`src/rtl/input_write_scheduler_if.sv`:
```
// Input-write port bundle: raw pad inputs and snooped CPU write in, memory input0/input1 writes out.
interface input_write_scheduler_if #(
  parameter int SIZE   = 16,
  parameter int ADDR_W = 6
);
  logic [3:0]        joy_raw;
  logic              btn_raw;
  logic              cpu_write_en;
  logic [ADDR_W-1:0] cpu_waddr;
  logic [SIZE-1:0]   input0_write_data;
  logic              input0_write_en;
  logic [SIZE-1:0]   input1_write_data;
  logic              input1_write_en;
  logic              btn_pending;

  modport master (
    output joy_raw, btn_raw, cpu_write_en, cpu_waddr,
    input  input0_write_data, input0_write_en, input1_write_data, input1_write_en, btn_pending
  );

  modport slave (
    input  joy_raw, btn_raw, cpu_write_en, cpu_waddr,
    output input0_write_data, input0_write_en, input1_write_data, input1_write_en, btn_pending
  );
endinterface

```
`src/rtl/input_write_scheduler.sv`:
```
// Debounces joystick/button pads and issues one-cycle memory writes on change; INPUT_WRITE_SCHEDULER_AUTOREPEAT_EN adds held-button repeat.
// Joystick strobe DEBOUNCE_CYCLES+3 cycles after a raw change; CPU writes to the same address win and the input write is retried.
module input_write_scheduler #(
  parameter int SIZE            = 16,
  parameter int ADDR_W          = 6,
  parameter int JOYSTICK_ADDR   = 0,
  parameter int BUTTON_ADDR     = 29,
  parameter int DEBOUNCE_CYCLES = 1000000,
  parameter int REPEAT_CYCLES   = 25000000
) (
  input logic                  clk,
  input logic                  rst,
  input_write_scheduler_if.slave bus
);
  localparam int CNT_W = $clog2(DEBOUNCE_CYCLES);
  localparam logic [CNT_W-1:0]  DB_LAST = CNT_W'(DEBOUNCE_CYCLES - 1);
  localparam logic [ADDR_W-1:0] JOY_A   = ADDR_W'(JOYSTICK_ADDR);
  localparam logic [ADDR_W-1:0] BTN_A   = ADDR_W'(BUTTON_ADDR);

  typedef enum logic [1:0] {IDLE, WRITE_JOY, WRITE_BTN} state_t;

  state_t           state;
  logic [4:0]       raw, sync1, sync2, stable;
  logic [CNT_W-1:0] db_cnt [5];
  logic [SIZE-1:0]  joy_code, last_joy, data0, data1;
  logic             en0, en1, btn_prev, btn_pending, btn_dirty;
  logic             joy_dirty, btn_rise, rpt_fire, btn_set, cpu_hit_joy, cpu_clr_btn;

  assign raw = {bus.btn_raw, bus.joy_raw};

  // Bit i of stable follows sync2 only after DEBOUNCE_CYCLES consecutive disagreeing cycles.
  always_ff @(posedge clk) begin
    if (rst) begin
      sync1  <= '0;
      sync2  <= '0;
      stable <= '0;
      for (int i = 0; i < 5; i++) db_cnt[i] <= '0;
    end else begin
      sync1 <= raw;
      sync2 <= sync1;
      for (int i = 0; i < 5; i++) begin
        if (sync2[i] == stable[i]) begin
          db_cnt[i] <= '0;
        end else if (db_cnt[i] == DB_LAST) begin
          stable[i] <= sync2[i];
          db_cnt[i] <= '0;
        end else begin
          db_cnt[i] <= db_cnt[i] + 1'b1;
        end
      end
    end
  end

  always_comb begin
    joy_code = '0;
    if (stable[0])      joy_code = SIZE'(1);
    else if (stable[1]) joy_code = SIZE'(2);
    else if (stable[2]) joy_code = SIZE'(3);
    else if (stable[3]) joy_code = SIZE'(4);
  end

  assign joy_dirty   = (joy_code != last_joy);
  assign btn_rise    = stable[4] && !btn_prev;
  assign cpu_hit_joy = bus.cpu_write_en && (bus.cpu_waddr == JOY_A);
  assign cpu_clr_btn = bus.cpu_write_en && (bus.cpu_waddr == BTN_A);
  assign btn_set     = btn_rise || rpt_fire;

`ifdef INPUT_WRITE_SCHEDULER_AUTOREPEAT_EN
  localparam int RPT_W = $clog2(REPEAT_CYCLES);
  localparam logic [RPT_W-1:0] RPT_LAST = RPT_W'(REPEAT_CYCLES - 1);
  logic [RPT_W-1:0] rpt_cnt;

  // Phase-aligned to btn_prev so repeats land whole periods after the first press event.
  always_ff @(posedge clk) begin
    if (rst || !btn_prev)        rpt_cnt <= '0;
    else if (rpt_cnt == RPT_LAST) rpt_cnt <= '0;
    else                          rpt_cnt <= rpt_cnt + 1'b1;
  end

  assign rpt_fire = btn_prev && (rpt_cnt == RPT_LAST);
`else
  logic cfg_unused;
  assign cfg_unused = (REPEAT_CYCLES > 0);
  assign rpt_fire   = 1'b0;
`endif

  always_ff @(posedge clk) begin
    if (rst) begin
      state       <= IDLE;
      en0         <= 1'b0;
      en1         <= 1'b0;
      data0       <= '0;
      data1       <= '0;
      last_joy    <= '0;
      btn_prev    <= 1'b0;
      btn_pending <= 1'b0;
      btn_dirty   <= 1'b0;
    end else begin
      btn_prev <= stable[4];

      // A new press beats a same-cycle CPU clear; a clear also cancels any outstanding write.
      if (btn_set) begin
        btn_pending <= 1'b1;
        btn_dirty   <= 1'b1;
      end else if (cpu_clr_btn) begin
        btn_pending <= 1'b0;
        btn_dirty   <= 1'b0;
      end else if (state == WRITE_BTN) begin
        btn_dirty <= 1'b0;
      end

      case (state)
        IDLE: begin
          if (joy_dirty) begin
            state <= WRITE_JOY;
            en0   <= 1'b1;
            data0 <= joy_code;
          end else if (btn_dirty && btn_pending) begin
            state <= WRITE_BTN;
            en1   <= 1'b1;
            data1 <= SIZE'(1);
          end
        end
        WRITE_JOY: begin
          en0   <= 1'b0;
          state <= IDLE;
          if (!cpu_hit_joy) last_joy <= data0;
        end
        WRITE_BTN: begin
          en1   <= 1'b0;
          state <= IDLE;
        end
        default: begin
          en0   <= 1'b0;
          en1   <= 1'b0;
          state <= IDLE;
        end
      endcase
    end
  end

  assign bus.input0_write_data = data0;
  assign bus.input0_write_en   = en0;
  assign bus.input1_write_data = data1;
  assign bus.input1_write_en   = en1;
  assign bus.btn_pending       = btn_pending;
endmodule

```
`src/flat_wrapper.sv`:
```
// flat-port wrapper written by rule: the top's interface ports become plain ports
module input_write_scheduler_flat 
#(
  parameter int SIZE            = 16,
  parameter int ADDR_W          = 6,
  parameter int JOYSTICK_ADDR   = 0,
  parameter int BUTTON_ADDR     = 29,
  parameter int DEBOUNCE_CYCLES = 1000000,
  parameter int REPEAT_CYCLES   = 25000000
)
  (clk, rst, bus_joy_raw, bus_btn_raw, bus_cpu_write_en, bus_cpu_waddr, bus_input0_write_data, bus_input0_write_en, bus_input1_write_data, bus_input1_write_en, bus_btn_pending);
  input_write_scheduler_if #(.SIZE(SIZE), .ADDR_W(ADDR_W)) bus_i ();
  input logic clk;
  input logic rst;
  input wire logic [$bits(bus_i.joy_raw)-1:0] bus_joy_raw;
  input wire logic [$bits(bus_i.btn_raw)-1:0] bus_btn_raw;
  input wire logic [$bits(bus_i.cpu_write_en)-1:0] bus_cpu_write_en;
  input wire logic [$bits(bus_i.cpu_waddr)-1:0] bus_cpu_waddr;
  output wire logic [$bits(bus_i.input0_write_data)-1:0] bus_input0_write_data;
  output wire logic [$bits(bus_i.input0_write_en)-1:0] bus_input0_write_en;
  output wire logic [$bits(bus_i.input1_write_data)-1:0] bus_input1_write_data;
  output wire logic [$bits(bus_i.input1_write_en)-1:0] bus_input1_write_en;
  output wire logic [$bits(bus_i.btn_pending)-1:0] bus_btn_pending;
  assign bus_i.joy_raw = bus_joy_raw;
  assign bus_i.btn_raw = bus_btn_raw;
  assign bus_i.cpu_write_en = bus_cpu_write_en;
  assign bus_i.cpu_waddr = bus_cpu_waddr;
  assign bus_input0_write_data = bus_i.input0_write_data;
  assign bus_input0_write_en = bus_i.input0_write_en;
  assign bus_input1_write_data = bus_i.input1_write_data;
  assign bus_input1_write_en = bus_i.input1_write_en;
  assign bus_btn_pending = bus_i.btn_pending;
  input_write_scheduler #(.SIZE(SIZE), .ADDR_W(ADDR_W), .JOYSTICK_ADDR(JOYSTICK_ADDR), .BUTTON_ADDR(BUTTON_ADDR), .DEBOUNCE_CYCLES(DEBOUNCE_CYCLES), .REPEAT_CYCLES(REPEAT_CYCLES)) u_core (.clk(clk), .rst(rst), .bus(bus_i));
endmodule
```
`config.mk`:
```
export PLATFORM = asap7
export DESIGN_NAME = input_write_scheduler_flat
export DESIGN_NICKNAME = d
export VERILOG_FILES = /design/src/rtl/input_write_scheduler_if.sv /design/src/rtl/input_write_scheduler.sv /design/src/flat_wrapper.sv
export SDC_FILE = /design/constraint.sdc
export NUM_CORES = 1
export LEC_CHECK = 0
export BUFFER_PORTS_ARGS = -buffer_cell BUFx2_ASAP7_75t_R
export CORE_AREA = 1.2 1.2 13.7 13.9
export CORNER = BC
export DETAILED_ROUTE_END_ITERATION = 16
export DIE_AREA = 0 0 14.9 15.1
export MAX_ROUTING_LAYER = M5
export PLACE_DENSITY_LB_ADDON = 0.1
export SLEW_MARGIN = 30
export SYNTH_ARGS = -nofsm -noshare
export SYNTH_HDL_FRONTEND = slang
export SYNTH_SLANG_ARGS = --single-unit
```
`constraint.sdc`:
```
# times in ps, capacitances in fF
create_clock -name clk -period 570 [get_ports clk]
set_input_delay 57 -clock clk [delete_from_list [all_inputs] [get_ports clk]]
set_output_delay 57 -clock clk [all_outputs]
set_load 1 [all_outputs]
```
`asap7_excerpts/config.mk`:
```
# From asap7/config.mk (excerpt)
# A value set with ?= is a default, which the design's own settings replace.
export DONT_USE_CELLS          = *x1p*_ASAP7* *xp*_ASAP7*
export DONT_USE_CELLS          += SDF* ICG*
export PLACE_DENSITY ?= 0.60
export MIN_ROUTING_LAYER       ?= M2
export MIN_CLK_ROUTING_LAYER   ?= M4
export MAX_ROUTING_LAYER       ?= M7
```
`asap7_excerpts/tech.lef`:
```
# From asap7/lef/asap7_tech_1x_201209.lef (excerpt)
LAYER M1
  TYPE ROUTING ;
  DIRECTION VERTICAL ;
  PITCH 0.036 ;
  WIDTH 0.018 ;
END M1
LAYER M2
  TYPE ROUTING ;
  DIRECTION HORIZONTAL ;
  WIDTH 0.018 ;
  PITCH 0.045 0.036 ;
END M2
LAYER M3
  TYPE ROUTING ;
  DIRECTION VERTICAL ;
  PITCH 0.036 ;
  WIDTH 0.018 ;
END M3
LAYER M4
  TYPE ROUTING ;
  DIRECTION HORIZONTAL ;
  PITCH 0.048 ;
  WIDTH 0.024 ;
END M4
LAYER M5
  TYPE ROUTING ;
  DIRECTION VERTICAL ;
  PITCH 0.048 ;
  WIDTH 0.024 ;
END M5
LAYER M6
  TYPE ROUTING ;
  DIRECTION HORIZONTAL ;
  PITCH 0.064 ;
  WIDTH 0.032 ;
END M6
LAYER M7
  TYPE ROUTING ;
  DIRECTION VERTICAL ;
  PITCH 0.064 ;
  WIDTH 0.032 ;
  TYPE ROUTING ;
  DIRECTION VERTICAL ;
END M7
# From asap7/lef/asap7sc7p5t_28_R_1x_220121a.lef (excerpt)
SITE asap7sc7p5t
  CLASS CORE ;
  SIZE 0.054 BY 0.270 ;
END asap7sc7p5t
```
`asap7_excerpts/setRC.tcl`:
```
# From asap7/setRC.tcl (excerpt)
# kohm/um and fF/um, for estimates until the routed wires are extracted.
set_layer_rc -layer M2 -resistance 4.62311E-02 -capacitance 1.84542E-01
set_layer_rc -layer M3 -resistance 3.63251E-02 -capacitance 1.53955E-01
set_layer_rc -layer M4 -resistance 2.03083E-02 -capacitance 1.89434E-01
set_layer_rc -layer M5 -resistance 1.93005E-02 -capacitance 1.71593E-01
set_layer_rc -layer M6 -resistance 1.18619E-02 -capacitance 1.76146E-01
set_layer_rc -layer M7 -resistance 1.25311E-02 -capacitance 1.47030E-01
set_wire_rc -signal -resistance 3.23151E-02 -capacitance 1.73323E-01
set_wire_rc -clock -resistance 5.13971E-02 -capacitance 1.44549E-01
```
`asap7_excerpts/cells.lib`:
```
/* Parts of the Liberty data used for synthesis and timing (excerpt, values as in the source).
   Cells: for some kinds of gate, the type with the most total area after synthesis of the first
   run. Some cells of the worst setup path after layout of the first run are included. Delay tables
   are given for some arcs of that path, cut to the rows and columns near its slews and loads. All
   files have the units and conditions of the first. Everything else is left out. */
/* asap7/lib/NLDM/asap7sc7p5t_SIMPLE_RVT_FF_nldm_211120.lib.gz */
library (asap7sc7p5t_SIMPLE_RVT_FF_nldm_250407) {
  delay_model : table_lookup;
  capacitive_load_unit (1,ff);
  leakage_power_unit : "1pW";
  time_unit : "1ps";
  voltage_unit : "1V";
  input_threshold_pct_fall : 50;
  input_threshold_pct_rise : 50;
  nom_temperature : 0;
  nom_voltage : 0.77;
  output_threshold_pct_fall : 50;
  output_threshold_pct_rise : 50;
  slew_lower_threshold_pct_fall : 10;
  slew_lower_threshold_pct_rise : 10;
  slew_upper_threshold_pct_fall : 90;
  slew_upper_threshold_pct_rise : 90;
  operating_conditions (FF_0.77_0) {
    process : 1;
    temperature : 0;
    voltage : 0.77;
  }
  lu_table_template (delay_template_7x7) {
    variable_1 : input_net_transition;
    variable_2 : total_output_net_capacitance;
  }
  cell (AND2x4_ASAP7_75t_R) {
    area : 0.1458;
    pin (Y) {
      direction : output;
      function : "(A * B)";
      timing () {
        related_pin : "B";
        timing_sense : positive_unate;
        timing_type : combinational;
        cell_rise (delay_template_7x7) {
          index_1 ("5, 10, 20");
          index_2 ("2.88, 5.76");
          values ( \
            "14.0492, 16.5452", \
            "15.5063, 17.9984", \
            "18.0845, 20.5913" \
          );
        }
      }
    }
    pin (A) {
      direction : input;
      capacitance : 1.12829;
    }
    pin (B) {
      direction : input;
      capacitance : 1.0873;
    }
  }
  cell (AND3x1_ASAP7_75t_R) {
    area : 0.08748;
    cell_leakage_power : 64.4823;
    leakage_power () {
      value : 64.4823;
    }
    pin (Y) {
      direction : output;
      function : "(A * B * C)";
    }
    pin (A) {
      direction : input;
      capacitance : 0.653322;
    }
    pin (B) {
      direction : input;
      capacitance : 0.612447;
    }
    pin (C) {
      direction : input;
      capacitance : 0.645417;
    }
  }
  cell (NAND2x1_ASAP7_75t_R) {
    area : 0.08748;
    cell_leakage_power : 73.0228;
    leakage_power () {
      value : 73.0228;
    }
    pin (Y) {
      direction : output;
      function : "(!A) + (!B)";
    }
    pin (A) {
      direction : input;
      capacitance : 1.07898;
    }
    pin (B) {
      direction : input;
      capacitance : 1.08055;
    }
  }
  cell (OR5x1_ASAP7_75t_R) {
    area : 0.11664;
    pin (Y) {
      direction : output;
      function : "(A) + (B) + (C) + (D) + (E)";
      timing () {
        related_pin : "A";
        timing_sense : positive_unate;
        timing_type : combinational;
        cell_fall (delay_template_7x7) {
          index_1 ("20, 40, 80");
          index_2 ("5.76, 11.52");
          values ( \
            "45.1517, 59.8698", \
            "50.2192, 64.9971", \
            "57.8134, 72.8704" \
          );
        }
      }
    }
    pin (A) {
      direction : input;
      capacitance : 0.56734;
    }
    pin (B) {
      direction : input;
      capacitance : 0.522478;
    }
    pin (C) {
      direction : input;
      capacitance : 0.520474;
    }
    pin (D) {
      direction : input;
      capacitance : 0.52088;
    }
    pin (E) {
      direction : input;
      capacitance : 0.561649;
    }
  }
  cell (XOR2x2_ASAP7_75t_R) {
    area : 0.16038;
    cell_leakage_power : 157.72;
    leakage_power () {
      value : 157.72;
    }
    pin (Y) {
      direction : output;
      function : "(A * !B) + (!A * B)";
      timing () {
        related_pin : "B";
        timing_sense : non_unate;
        timing_type : combinational;
        cell_rise (delay_template_7x7) {
          index_1 ("10, 20, 40, 80");
          index_2 ("1.44, 2.88");
          values ( \
            "25.3921, 28.0178", \
            "28.3523, 30.9757", \
            "32.7811, 35.3928", \
            "39.2371, 41.8523" \
          );
        }
      }
    }
    pin (A) {
      direction : input;
      capacitance : 0.995826;
    }
    pin (B) {
      direction : input;
      capacitance : 1.08174;
    }
  }
}
/* asap7/lib/NLDM/asap7sc7p5t_SEQ_RVT_FF_nldm_220123.lib */
library (asap7sc7p5t_SEQ_RVT_FF_nldm_220123) {
  lu_table_template (delay_template_7x7) {
    variable_1 : input_net_transition;
    variable_2 : total_output_net_capacitance;
  }
  cell (DFFHQNx1_ASAP7_75t_R) {
    area : 0.2916;
    leakage_power () {
      value : 150.698;
    }
    pin (QN) {
      direction : output;
      function : "IQN";
      timing () {
        related_pin : "CLK";
        timing_sense : non_unate;
        timing_type : rising_edge;
        cell_fall (delay_template_7x7) {
          index_1 ("5, 10, 20");
          index_2 ("2.88, 5.76");
          values ( \
            "41.5655, 50.4255", \
            "43.095, 51.954", \
            "45.8049, 54.6668" \
          );
        }
      }
    }
    pin (CLK) {
      direction : input;
      capacitance : 0.52201;
    }
    pin (D) {
      direction : input;
      capacitance : 0.62135;
    }
    ff (IQN,IQNN) {
      clocked_on : "CLK";
      next_state : "!D";
    }
  }
}
```
After elaboration in Yosys (flattened, before gate mapping) --
Memory sizes are Yosys's and may differ from the RTL's. Cells that the tools add are included.
Storage, ports and cells: register bits after elaboration 55, input bits 14, logic and storage cells 175, memories 1, memory bits (writable) 100, bits in latches 0, ROM bits 0, output and inout bits 35
Cells by class: $lt $le $gt $ge 0, bitwise logic cells 25, reductions and logical operators 22, divide/modulo/power cells 0, equality and inequality tests 17, $mul 0, mux-type cells 88, shift operators 0, add/sub/neg operators 5
Memory list:
- u_core.db_cnt | depth 5, bits a word 20, rd ports 5, clocked after memory_dff 0, wr ports 5, RTL line input_write_scheduler.sv:24 | logic [CNT_W-1:0] db_cnt [5];
Operators with widths (count):
- $mux 20 | 15
- $add 20x1->20 const B | 5
- $eq 20x20->1 const B | 5
- $mux 1 | 67
- $mux 16 | 3
- $ne 16x16->1 | 1
- $reduce_and 2->1 | 8
- $or 1x1->1 | 15
- $not 1->1 | 10
- $eq 6x5->1 const B | 1
- $logic_not 6->1 | 1
- $reduce_and 3->1 | 2
- $eq 1x1->1 | 5
- $logic_and 1x1->1 | 4
- $ne 2x1->1 const B | 2
- $pmux 1 s2 | 2
- $reduce_bool 2->1 | 2
- $mux 3 | 1
- $reduce_bool 3->1 | 1
- $reduce_or 3->1 | 1
- $eq 2x1->1 const B | 1
- $eq 2x2->1 const B | 1
- $logic_not 2->1 | 1
- $ne 2x2->1 const B | 1
- other kinds (2) | 2

Depth between registers and ports, before layout --
Gate-level depths: netlist of the first run. An unclocked memory read counts as a cell.
word-level depth 8, mapped depth 7, depth with buffers taken out 5

Least setup slack after synthesis of the first run --
OpenSTA, ideal clock, no wires.
kind register to register, start point memory u_core.db_cnt[3][0] (netlist name), end point memory u_core.db_cnt[3][18] (netlist name), path buffers 2, stages on the path, launching flop included 8, required time 555.1 ps, period minus slack after synthesis 221.9 ps, slack 348.1 ps, arrival 207.0 ps, path through DFFHQNx1 -> OR5x1 -> BUFx6f -> OR3x1 -> BUFx6f -> OR4x1 -> XOR2x2 -> AND2x4
RTL lines (RTL line):
- start, declared | input_write_scheduler.sv:24

The excerpt's cells in the synthesized netlist of the first run --
Instances and area:
- DFFHQNx1 | count 129, total area 37.616 sq um
- AND3x1 | count 72, total area 6.299 sq um
- NAND2x1 | count 69, total area 6.036 sq um
- XOR2x2 | count 23, total area 3.689 sq um
- OR5x1 | count 9, total area 1.050 sq um
- AND2x4 | count 4, total area 0.583 sq um
- other types (28) | count 314, total area 28.431 sq um
- total | count 620, total area 83.704 sq um

Slew, load and delay along the final worst setup path of the first run --
Loads are pin plus wire capacitance. Wire resistance can move a delay away from a plain table lookup.
Start of the path: kind register to register, clock arrival at the launching flip-flop 60.4 ps
Arc by arc:
- DFFHQNx1 | arc CLK->QN, edge in and out rise->fall, input wire delay 0.0 ps, input transition 10.9 ps, output load 4.38 fF, arc delay 47.8 ps
- OR5x1 | arc A->Y, edge in and out fall->fall, input wire delay 0.3 ps, input transition 33.3 ps, output load 7.69 fF, arc delay 52.9 ps
- OR3x1 | arc A->Y, edge in and out fall->fall, input wire delay 1.3 ps, input transition 48.5 ps, output load 7.91 fF, arc delay 47.0 ps
- OR4x1 | arc C->Y, edge in and out fall->fall, input wire delay 1.6 ps, input transition 46.4 ps, output load 3.98 fF, arc delay 42.0 ps
- XOR2x2 | arc B->Y, edge in and out fall->rise, input wire delay 0.5 ps, input transition 27.9 ps, output load 1.12 fF, arc delay 29.5 ps
- AND2x4 | arc B->Y, edge in and out rise->rise, input wire delay 0.1 ps, input transition 8.2 ps, output load 0.65 fF, arc delay 13.1 ps
At the end point: arrival 296.4 ps, required time 624.7 ps, slack 328.4 ps

==> summary.md, run 1 <==
| Metric | Value |
|---|---|
| Status | complete, no violations |
| Startpoint types | flop |
| N_diodes | 0 |
| Worst skew pair latency | roughly 62 ps |
| Final Hold Viols | 0 |
| Clock Tree Buf Depth | 2 |
| Vias | 4956 |
| Area growth, synth to finish | 7.84% |
| Utilization after layout | between 50% and 60% |
| Largest net degree at the start of global routing | 25 |
| RSZ-0062 raised after global routing | no |
| Max Clock Freq | slightly above 4 GHz |
| Final Cycle Share | between 40% and 50% |
| Synth warn | 1 |
| Syn_area_per_cell | 0.135 µm² |
| Pleak | 55.8 nW |
| Critical Setup Path Class | reg -> reg |
| Rel. slew slack | about two thirds |
| Asr flop ratio synth | 0% |
| Buffers added on ports | 20 |
| FP Rows | 46 |
| Maximum vdd ir drop | between 2000 and 3000 µV |
| Seq pwr share | between 40% and 50% |
| Actual slew at the worst max-slew pin | around 110 ps |
| Commonest non-fill, non-tap cell in the layout | DFFHQNx1 |
| Post-route insts no fill | 740 |
| Routed WL | approximately 1200 µm |
| Placed cells | slightly above 700 |
| # DRC | 0 |
| PostCTS Resize Cnt | 0 |
| Sw Pwr | 141 µW |
| Core area | approximately 150 µm² |
| FF+latch count, synth | roughly 130 |
| Pint | ~600 µW |
| Post-DP HPWL | 861 µm |
| CTS tree | built |
| Clock share of power | 51.7% |
| Max FO, Critical Path | 9 |
| Total die area | 225 µm² |
| CTS Buf Count | 17 |
| Cell variety after synth | 34 |
| GPL Wtd Cong | slightly below 0.6 |
| Post-Synthesis Cells | 620 |
| Width of the die | about 15 µm |
| H-tree depth | 4 |
| CTS clock-pin slew for the worst setup and hold paths | ~12 ps |
| Switching Share | between 10% and 20% |
| Pwr Density | between 8000 and 9000 nW/µm² |
| Simple-gate share of the synthesized area | roughly 36% |
| Nets@finish | between 600 and 700 |
| GR Overflow Total | 0 |
| # setup viols final | 0 |
| Fin crit period | approximately 240 ps |
| Critical Path AT | between 200 and 300 ps |
| Max Cap Violations | 0 |
| Area leader, netlist | DFFHQNx1 |
| Critical path required time | roughly 620 ps |
| HP Class | in -> reg |
| Global Route Usage Sum | under 10% |
| Synth area leaders | DFFHQNx1, AND3x1, NAND2x1 |
| 1st-pass router iterations | 4 |
| Synth Flop Type | DFFHQNx1 |
| Crit. End Element | flop |
| Comb pwr share | roughly 1.6% |
| CTS sink cnt | 129 |
| Vias per inst | between 6 and 7 |
| WHS | approximately 6.3 ps |
| I/O Pins | 49 |
| Post-CTS setup buffers | 0 |
| Power Total | 739 µW |
| Largest family of logic cells by synthesized area | simple AND/OR/NAND/NOR gates |
| Most frequent cells in the layout | DFFHQNx1, AND3x1, NAND2x1, OR3x1 |
| WL per Instance | between 1.5 and 2 µm |
| Chip height | 15.1 µm |
| Mapped cell area | 83.7 µm² |
| Initial DRC Count | 89 |
| Synth top area share | roughly 45% |
| Setup TNS Final | 0 ps |
| Clock root cell | BUFx4 |
| Max Clock Skew | 4.51 ps |
| Final instance area | roughly 90 µm² |
| Xor/xnor cell area share of the yosys netlist | around 5.4% |
| Slack of the critical path | roughly 330 ps |
| Starting density of the core | a little over half |
| Number of global-route vias before repair | between 4000 and 5000 |
| Adder-cell share of the synthesized area | 0% |
| Seq/Total Area, Yosys | between 40% and 50% |
| Hold_buf cts | 0 |
| Share of layout cells above drive strength 1 | a little over a quarter |
| Compound-gate portion of the synthesized area | under 10% |
| Dpl ws | approximately 300 ps |
| Post-DP Area | 84.9 µm² |
| Global-route wire length before repair | slightly above 2000 µm |
| Slew Viols, Final | 0 |
| DRT antenna net count | 0 |
## critical path: stages, from the launching register on
cell and delay, ps:
DFFHQNx1 48, OR5x1 53, OR3x1 47, OR4x1 42, XOR2x2 30, AND2x4 13
## synth_stat cells (18+ instances only)
cell and instances:
OR4x1 29, OAI21x1 20, AND2x2 36, OR2x2 19
BUFx2 41, XOR2x2 23, DFFHQNx1 129, OR3x1 39
NOR2x1 18, NAND2x1 69, INVx1 36, AND3x1 72
## worst paths after layout
kind	start	end	slack, ps	cells past startpoint
min reg2reg	u_core.sync1[3]	u_core.sync2[3]	33	1
max reg2reg	u_core.db_cnt[3][0]	u_core.db_cnt[3][18]	328	5
min	bus_joy_raw[2]	u_core.sync1[2]	6	2
max	u_core.db_cnt[3][0]	u_core.db_cnt[3][18]	328	5
## per-layer routing
layer  up-vias  wire length, µm  track usage, %
M7           -                0               -
M6           0                0               -
M5           0               46            2.55
M4          47               56            2.52
M3         148              571            12.9
M2        2667              541            15.4
M1        2094                -               -
## power by group through the flow
stage / Sequential, mW / Combinational, mW / Clock [mW]
floorplan: 0.355 / 0.0138 / 0
global placement: 0.355 / 0.0118 / 0
detailed placement: 0.355 / 0.0118 / 0
CTS: 0.345 / 0.0119 / 0.387
global route: 0.345 / 0.0129 / 0.398
finish: 0.345 / 0.0120 / 0.382
## layout make-up
cell class | count | area [µm²]
clock buffer | 30 | 5.29
clock inverter | 1 | 0.0729
fill | 803 | 64.0
inverter | 36 | 1.57
multi-input combinational | 404 | 40.3
sequential | 129 | 37.6
tap | 92 | 2.68
tie | 28 | 1.22
timing repair buffer | 20 | 1.46
## cell families (layout without fill, tap and decap cells)
family | Yosys count | in the layout
AND/OR/NAND/NOR | 326 | 326
flip-flops | 129 | 129
buffers and inverters | 86 | 87
AO/OA/AOI/OAI | 50 | 50
XOR/XNOR | 28 | 28
other | 1 | 28
## sequential cells by signal, summed over array words and instances, names as in the netlist
register and flops:
u_core.last_joy 3, u_core.db_cnt 100, u_core.bus.input0_write_en 1, u_core.bus.input1_write_data 1, u_core.bus.btn_pending 1, u_core.bus.input1_write_en 1
u_core.sync1 5, u_core.state 2, u_core.btn_prev 1, u_core.sync2 5, u_core.bus.input0_write_data 3, u_core.stable 5
u_core.btn_dirty 1
Power figures use the tool's default switching activity.
==> run 2, diff against run 1 <==
- clock period: 570 -> 240 ps (I/O delays scaled with it)
==> summary.md, run 2 (synthesis gave the netlist of run 1 again) <==
| Metric | Value |
|---|---|
| DR WL M3 | approximately 590 µm |
| Maximum vdd ir drop | 7330 µV |
| M2 wire length | between 500 and 600 µm |
| Comb pwr share | ~2.1% |
| Buffers added on ports | 20 |
| Switching Share | about a fifth |
| Worst reg2reg setup slack | about 17 ps |
| Total die area | approximately 220 µm² |
| Final Cycle Share | roughly 93% |
| Number of global-route vias before repair | ~4900 |
| Critical path endpoint | u_core.db_cnt[1][19] |
| Critical path required time | slightly below 300 ps |
| Max FO, Critical Path | 9 |
| Hold_buf cts | 16 |
| Max reg flops | 100 |
| Most used cell, CP | OR4x1 |
| WHS | between 4 and 5 ps |
| Routed WL | ~1200 µm |
| Vias | between 5000 and 6000 |
| Slack of the critical path | between 15 and 20 ps |
| WL per Instance | about 1.6 µm |
| Crit. Startpoint | u_core.db_cnt[1][2] |
| Post-route insts no fill | 778 |
| Crit-path max cell delay | approximately 50 ps |
| Max Clock Skew | 3.49 ps |
| Max Cap Violations | 0 |
| Vias per inst | 6.57 |
| Clock share of power | 54.0% |
| Pwr Density | roughly 20000 nW/µm² |
| Worst skew pair latency | roughly 62 ps |
| Max Clock Freq | roughly 4.5 GHz |
| Utilization after layout | about three fifths |
| RSZ-0062 raised after global routing | no |
| Dpl ws | roughly 15 ps |
| I/O Pins | just under 50 |
| Chip height | ~15 µm |
| Wire length on M4 | around 64 µm |
| Post-CTS setup buffers | 0 |
| GR Overflow Total | 0 |
| Cell chain of the critical path | OR5x1, OR4x1, OR4x1, XOR2x2, AND2x2 |
| Status | complete, no violations |
| Startpoint types | flop |
| CTS Buf Count | 17 |
| Nets@finish | roughly 690 |
| Setup TNS Final | 0 ps |
| Share of layout cells above drive strength 1 | between 30% and 40% |
| N_diodes | 0 |
| Pint | roughly 1.5 mW |
| Most frequent cells in the layout | DFFHQNx1, AND3x1, NAND2x1, OR3x1, BUFx2 |
| Initial DRC Count | 123 |
| CTS sink cnt | between 100 and 150 |
| GPL Wtd Cong | between 0.5 and 0.6 |
| Final Hold Viols | 0 |
| Largest net degree at the start of global routing | 21 |
| Actual slew at the worst max-slew pin | between 80 and 90 ps |
| PostCTS Resize Cnt | 0 |
| Critical Path AT | 274 ps |
| FF-to-FF End | u_core.db_cnt[1][19] |
| Post-DP HPWL | around 870 µm |
| H-tree depth | 4 |
| Reg2reg start | u_core.db_cnt[1][2] |
| Sw Pwr | 355 µW |
| Clock Tree Buf Depth | 2 |
| Final-layout fill cell count | approximately 790 |
| Area growth, synth to finish | 12.3% |
| Width of the die | around 15 µm |
| CTS tree | built |
| Seq pwr share | between 40% and 50% |
| Pleak | ~60 nW |
| Global Route Usage Sum | about 9.0% |
| Reg with most FFs | u_core.db_cnt |
| Placed cells | 730 |
| Core area | about 150 µm² |
| Clock root cell | BUFx4 |
| Crit. End Element | flop |
| Commonest non-fill, non-tap cell in the layout | DFFHQNx1 |
| # DRC | 0 |
| CP max stage cell | OR4x1 |
| HP Class | in -> reg |
| Slew Viols, Final | 0 |
| Starting density of the core | 54.3% |
| # setup viols final | 0 |
| R2R cell count | 5 |
| Rel. slew slack | roughly 73% |
| Fin crit period | around 220 ps |
| FP Rows | 46 |
| DRT antenna net count | 0 |
| 1st-pass router iterations | 4 |
| Critical Setup Path Class | reg -> reg |
| Global-route wire length before repair | between 2000 and 2500 µm |
| CTS clock-pin slew for the worst setup and hold paths | around 11 ps |
-- run 2: through the flow --
stage / total power, mW / instance area, µm²
floorplan: 0.876 / 84.9
global placement: 0.874 / 86.8
detailed placement: 0.875 / 86.8
CTS: 1.87 / 94.0
global route: 1.90 / 94.0
finish: 1.86 / 94.0
-- run 2: cell type report --
cell class	count	area [µm²]	area share, %
tie cells	28	1.22	1.30
multi-input cells	404	40.3	42.9
flip-flops and latches	129	37.6	40.0
clock buffers	28	5.76	6.13
well taps	92	2.68	2.85
clock inverters	4	0.292	0.310
inverters	36	1.57	1.67
repair buffers	57	4.52	4.81
-- run 2: routing by layer --
| layer | vias to the layer above | share of wire [%] | GRT usage (%) |
|---|---|---|---|
| M1 | 2171 | - | - |
| M2 | 2710 | 44 | 15.4 |
| M3 | 178 | 48 | 13.4 |
| M4 | 50 | 5.2 | 2.52 |
| M5 | 0 | 3.5 | 2.36 |
| M6 | 0 | 0 | - |
| M7 | - | 0 | - |
-- run 2: how the worst min path moves through the flow --
stage               depth (start not counted)               to  slack, ps            start
floorplan                                   1  u_core.sync1[0]         26   bus_joy_raw[0]
global placement                            1  u_core.sync2[2]         33  u_core.sync1[2]
detailed placement                          1  u_core.sync2[2]         33  u_core.sync1[2]
CTS                                         4  u_core.sync2[2]          3              rst
global route                                4  u_core.sync2[0]          3              rst
finish                                      4  u_core.sync2[0]          4              rst
-- run 2: critical path: cells and delay by family (launching register included) --
kind	cells	cell delay (ps)
DFF	1	43
xor gates and xnor gates	1	26
and+or+nand+nor	4	143
-- run 2: power groups by stage --
stage | Clock, mW | Combinational [mW] | Sequential [mW]
5_1_grt | 1.05 | 0.0405 | 0.818
3_3_place_gp | 0 | 0.0318 | 0.843
6_report | 1.01 | 0.0382 | 0.818
2_1_floorplan | 0 | 0.0328 | 0.843
3_5_place_dp | 0 | 0.0319 | 0.843
4_1_cts | 1.02 | 0.0376 | 0.818
==> run 3, diff against run 2 <==
- PLACE_DENSITY: not set -> 0.8
- PLACE_DENSITY_LB_ADDON: 0.1 -> not set
==> summary.md, run 3 (synthesis gave the netlist of run 1 again) <==
| Metric | Value |
|---|---|
| Final-layout fill cell count | 745 |
| Critical Setup Path Class | reg -> reg |
| Startpoint types | flop |
| Global Route Usage Sum | around 9.3% |
| Worst skew pair latency | approximately 63 ps |
| Reg2reg start | u_core.db_cnt[1][1] |
| Share of layout cells above drive strength 1 | a little under a third |
| # setup viols final | 0 |
| Utilization after layout | between 60% and 70% |
| Crit-path max cell delay | roughly 47 ps |
| Slew Viols, Final | 0 |
| Commonest non-fill, non-tap cell in the layout | DFFHQNx1 |
| Routed WL | 1270 µm |
| Nets@finish | between 600 and 700 |
| Final Hold Viols | 0 |
| Clock Tree Buf Depth | 2 |
| HP Start | rst |
| PostCTS Resize Cnt | 0 |
| Number of global-route vias before repair | roughly 5200 |
| Crit-path leading delay family | simple AND/OR/NAND/NOR gates |
| Area taken by flip-flops and latches | between 30 and 40 µm² |
| GPL Wtd Cong | just under 0.6 |
| Most used cell, CP | BUFx3 |
| Power Total | 1.92 mW |
| Vias per inst | 6.68 |
| Chip height | roughly 15 µm |
| 1st-pass router iterations | 2 |
| Initial DRC Count | around 130 |
| Final Cycle Share | between 90% and 100% |
| Core area | between 150 and 200 µm² |
| DRT antenna net count | 0 |
| Setup TNS Final | 0 ps |
| M3 GRT Util | between 15 and 20% |
| WL per Instance | roughly 1.6 µm |
| HP Class | in -> reg |
| Width of the die | between 10 and 15 µm |
| Hold-critical path depth | 4 |
| GR Util M4 | under 10% |
| N_diodes | 0 |
| Crit. End Element | flop |
| Crit. Startpoint | u_core.db_cnt[1][1] |
| M2 Use GR | between 10 and 15% |
| CTS tree | built |
| Pleak | 60.5 nW |
| Pwr Density | just over 20000 nW/µm² |
| Critical path required time | between 200 and 300 ps |
| FP Rows | 46 |
| Most frequent cells in the layout | DFFHQNx1, AND3x1, NAND2x1, OR3x1 |
| Area growth, synth to finish | 12.7% |
| Reg with most FFs | u_core.db_cnt |
| Starting density of the core | between 50% and 60% |
| CTS sink cnt | 129 |
| I/O Pins | 49 |
| Rel. slew slack | 73.9% |
| RSZ-0062 raised after global routing | no |
| H-tree depth | 4 |
| Worst reg2reg setup slack | approximately 17 ps |
| GR Overflow Total | 0 |
| CTS clock-pin slew for the worst setup and hold paths | between 10 and 15 ps |
| Buffers added on ports | 20 |
| Max Clock Skew | ~5.7 ps |
| Vias | about 5200 |
| Cell chain of the critical path | OR5x1, BUFx3, OR3x1, OR4x1, AND3x1, BUFx3, AND2x2 |
| R2R cell count | 7 |
| Multi-input logic area | between 40 and 50 µm² |
| Post-DP HPWL | between 900 and 1000 µm |
| Max reg flops | 100 |
| Largest net degree at the start of global routing | 21 |
| Global-route wire length before repair | between 2000 and 2500 µm |
| Critical Path AT | around 280 ps |
| Clock root cell | BUFx4 |
| CTS Buf Count | 17 |
| Worst path depth | 7 |
| Max FO, Critical Path | 20 |
| Actual slew at the worst max-slew pin | between 80 and 90 ps |
| CP max stage cell | DFFHQNx1 |
| Max Cap Violations | 0 |
| Max Clock Freq | roughly 4.5 GHz |
| Maximum vdd ir drop | 5580 µV |
| Busiest layer in global routing | M3 |
| # DRC | 0 |
| Status | complete, no violations |
| Fin crit period | 223 ps |
| Total die area | around 220 µm² |
| Buffers and inverters on the worst path | 2 |
run 3: cell types whose count changed in the layout (fill, tap and decap cells not counted):
cell | previous run | this run
BUFx3 | 20 | 21
BUFx4f | 4 | 6
BUFx2 | 38 | 36
BUFx6f | 1 | 0
BUFx12 | 2 | 4
INVx3 | 4 | 2
run 3: routing by layer:
metal,vias up,routed length (µm)
M5,0,39
M1,2170,-
M4,43,73
M7,-,0
M6,0,0
M3,205,652
M2,2778,504
run 3: layout make-up:
type	count	share of cell area [%]
sequential	129	39.9
multi-input combinational	404	42.8
timing repair buffer	57	4.73
clock inverter	2	0.155
tap	92	2.84
clock buffer	30	6.69
inverter	36	1.67
tie	28	1.30
run 3: timing repair:
item | CTS | global route
hold buffers | 16 | 0
setup buffers | 0 | 0
hold endpoints to repair | 15 | 0
run 3: power by group:
group          internal [mW]  switching (mW)
clock network          0.734           0.333
registers              0.816         0.00236
logic                 0.0177          0.0205
total                   1.57           0.356
run 3: path summary, 6_finish.rpt:
check / to
hold reg to reg: u_core.sync2[1]
setup / recovery: u_core.db_cnt[1][16]
hold / removal: u_core.sync2[0]
setup reg to reg: u_core.db_cnt[1][16]
run 3: per-stage QoR:
stage	area (µm²)	setup WS, ps	std cells	hold slack [ps]
2_1_floorplan	84.9	18.1	647	26.2
3_5_place_dp	86.7	19.1	730	33.0
6_report	94.4	17.2	778	2.52
3_3_place_gp	86.7	22.5	730	33.0
4_1_cts	94.4	18.8	778	2.56
5_1_grt	94.4	11.7	778	0.755
run 3: worst register-to-register path, stage delays in order (launching register included):
cell and delay, ps:
DFFHQNx1 47, OR5x1 37, BUFx3 18, OR3x1 23, OR4x1 30, AND3x1 16
BUFx3 24, AND2x2 23
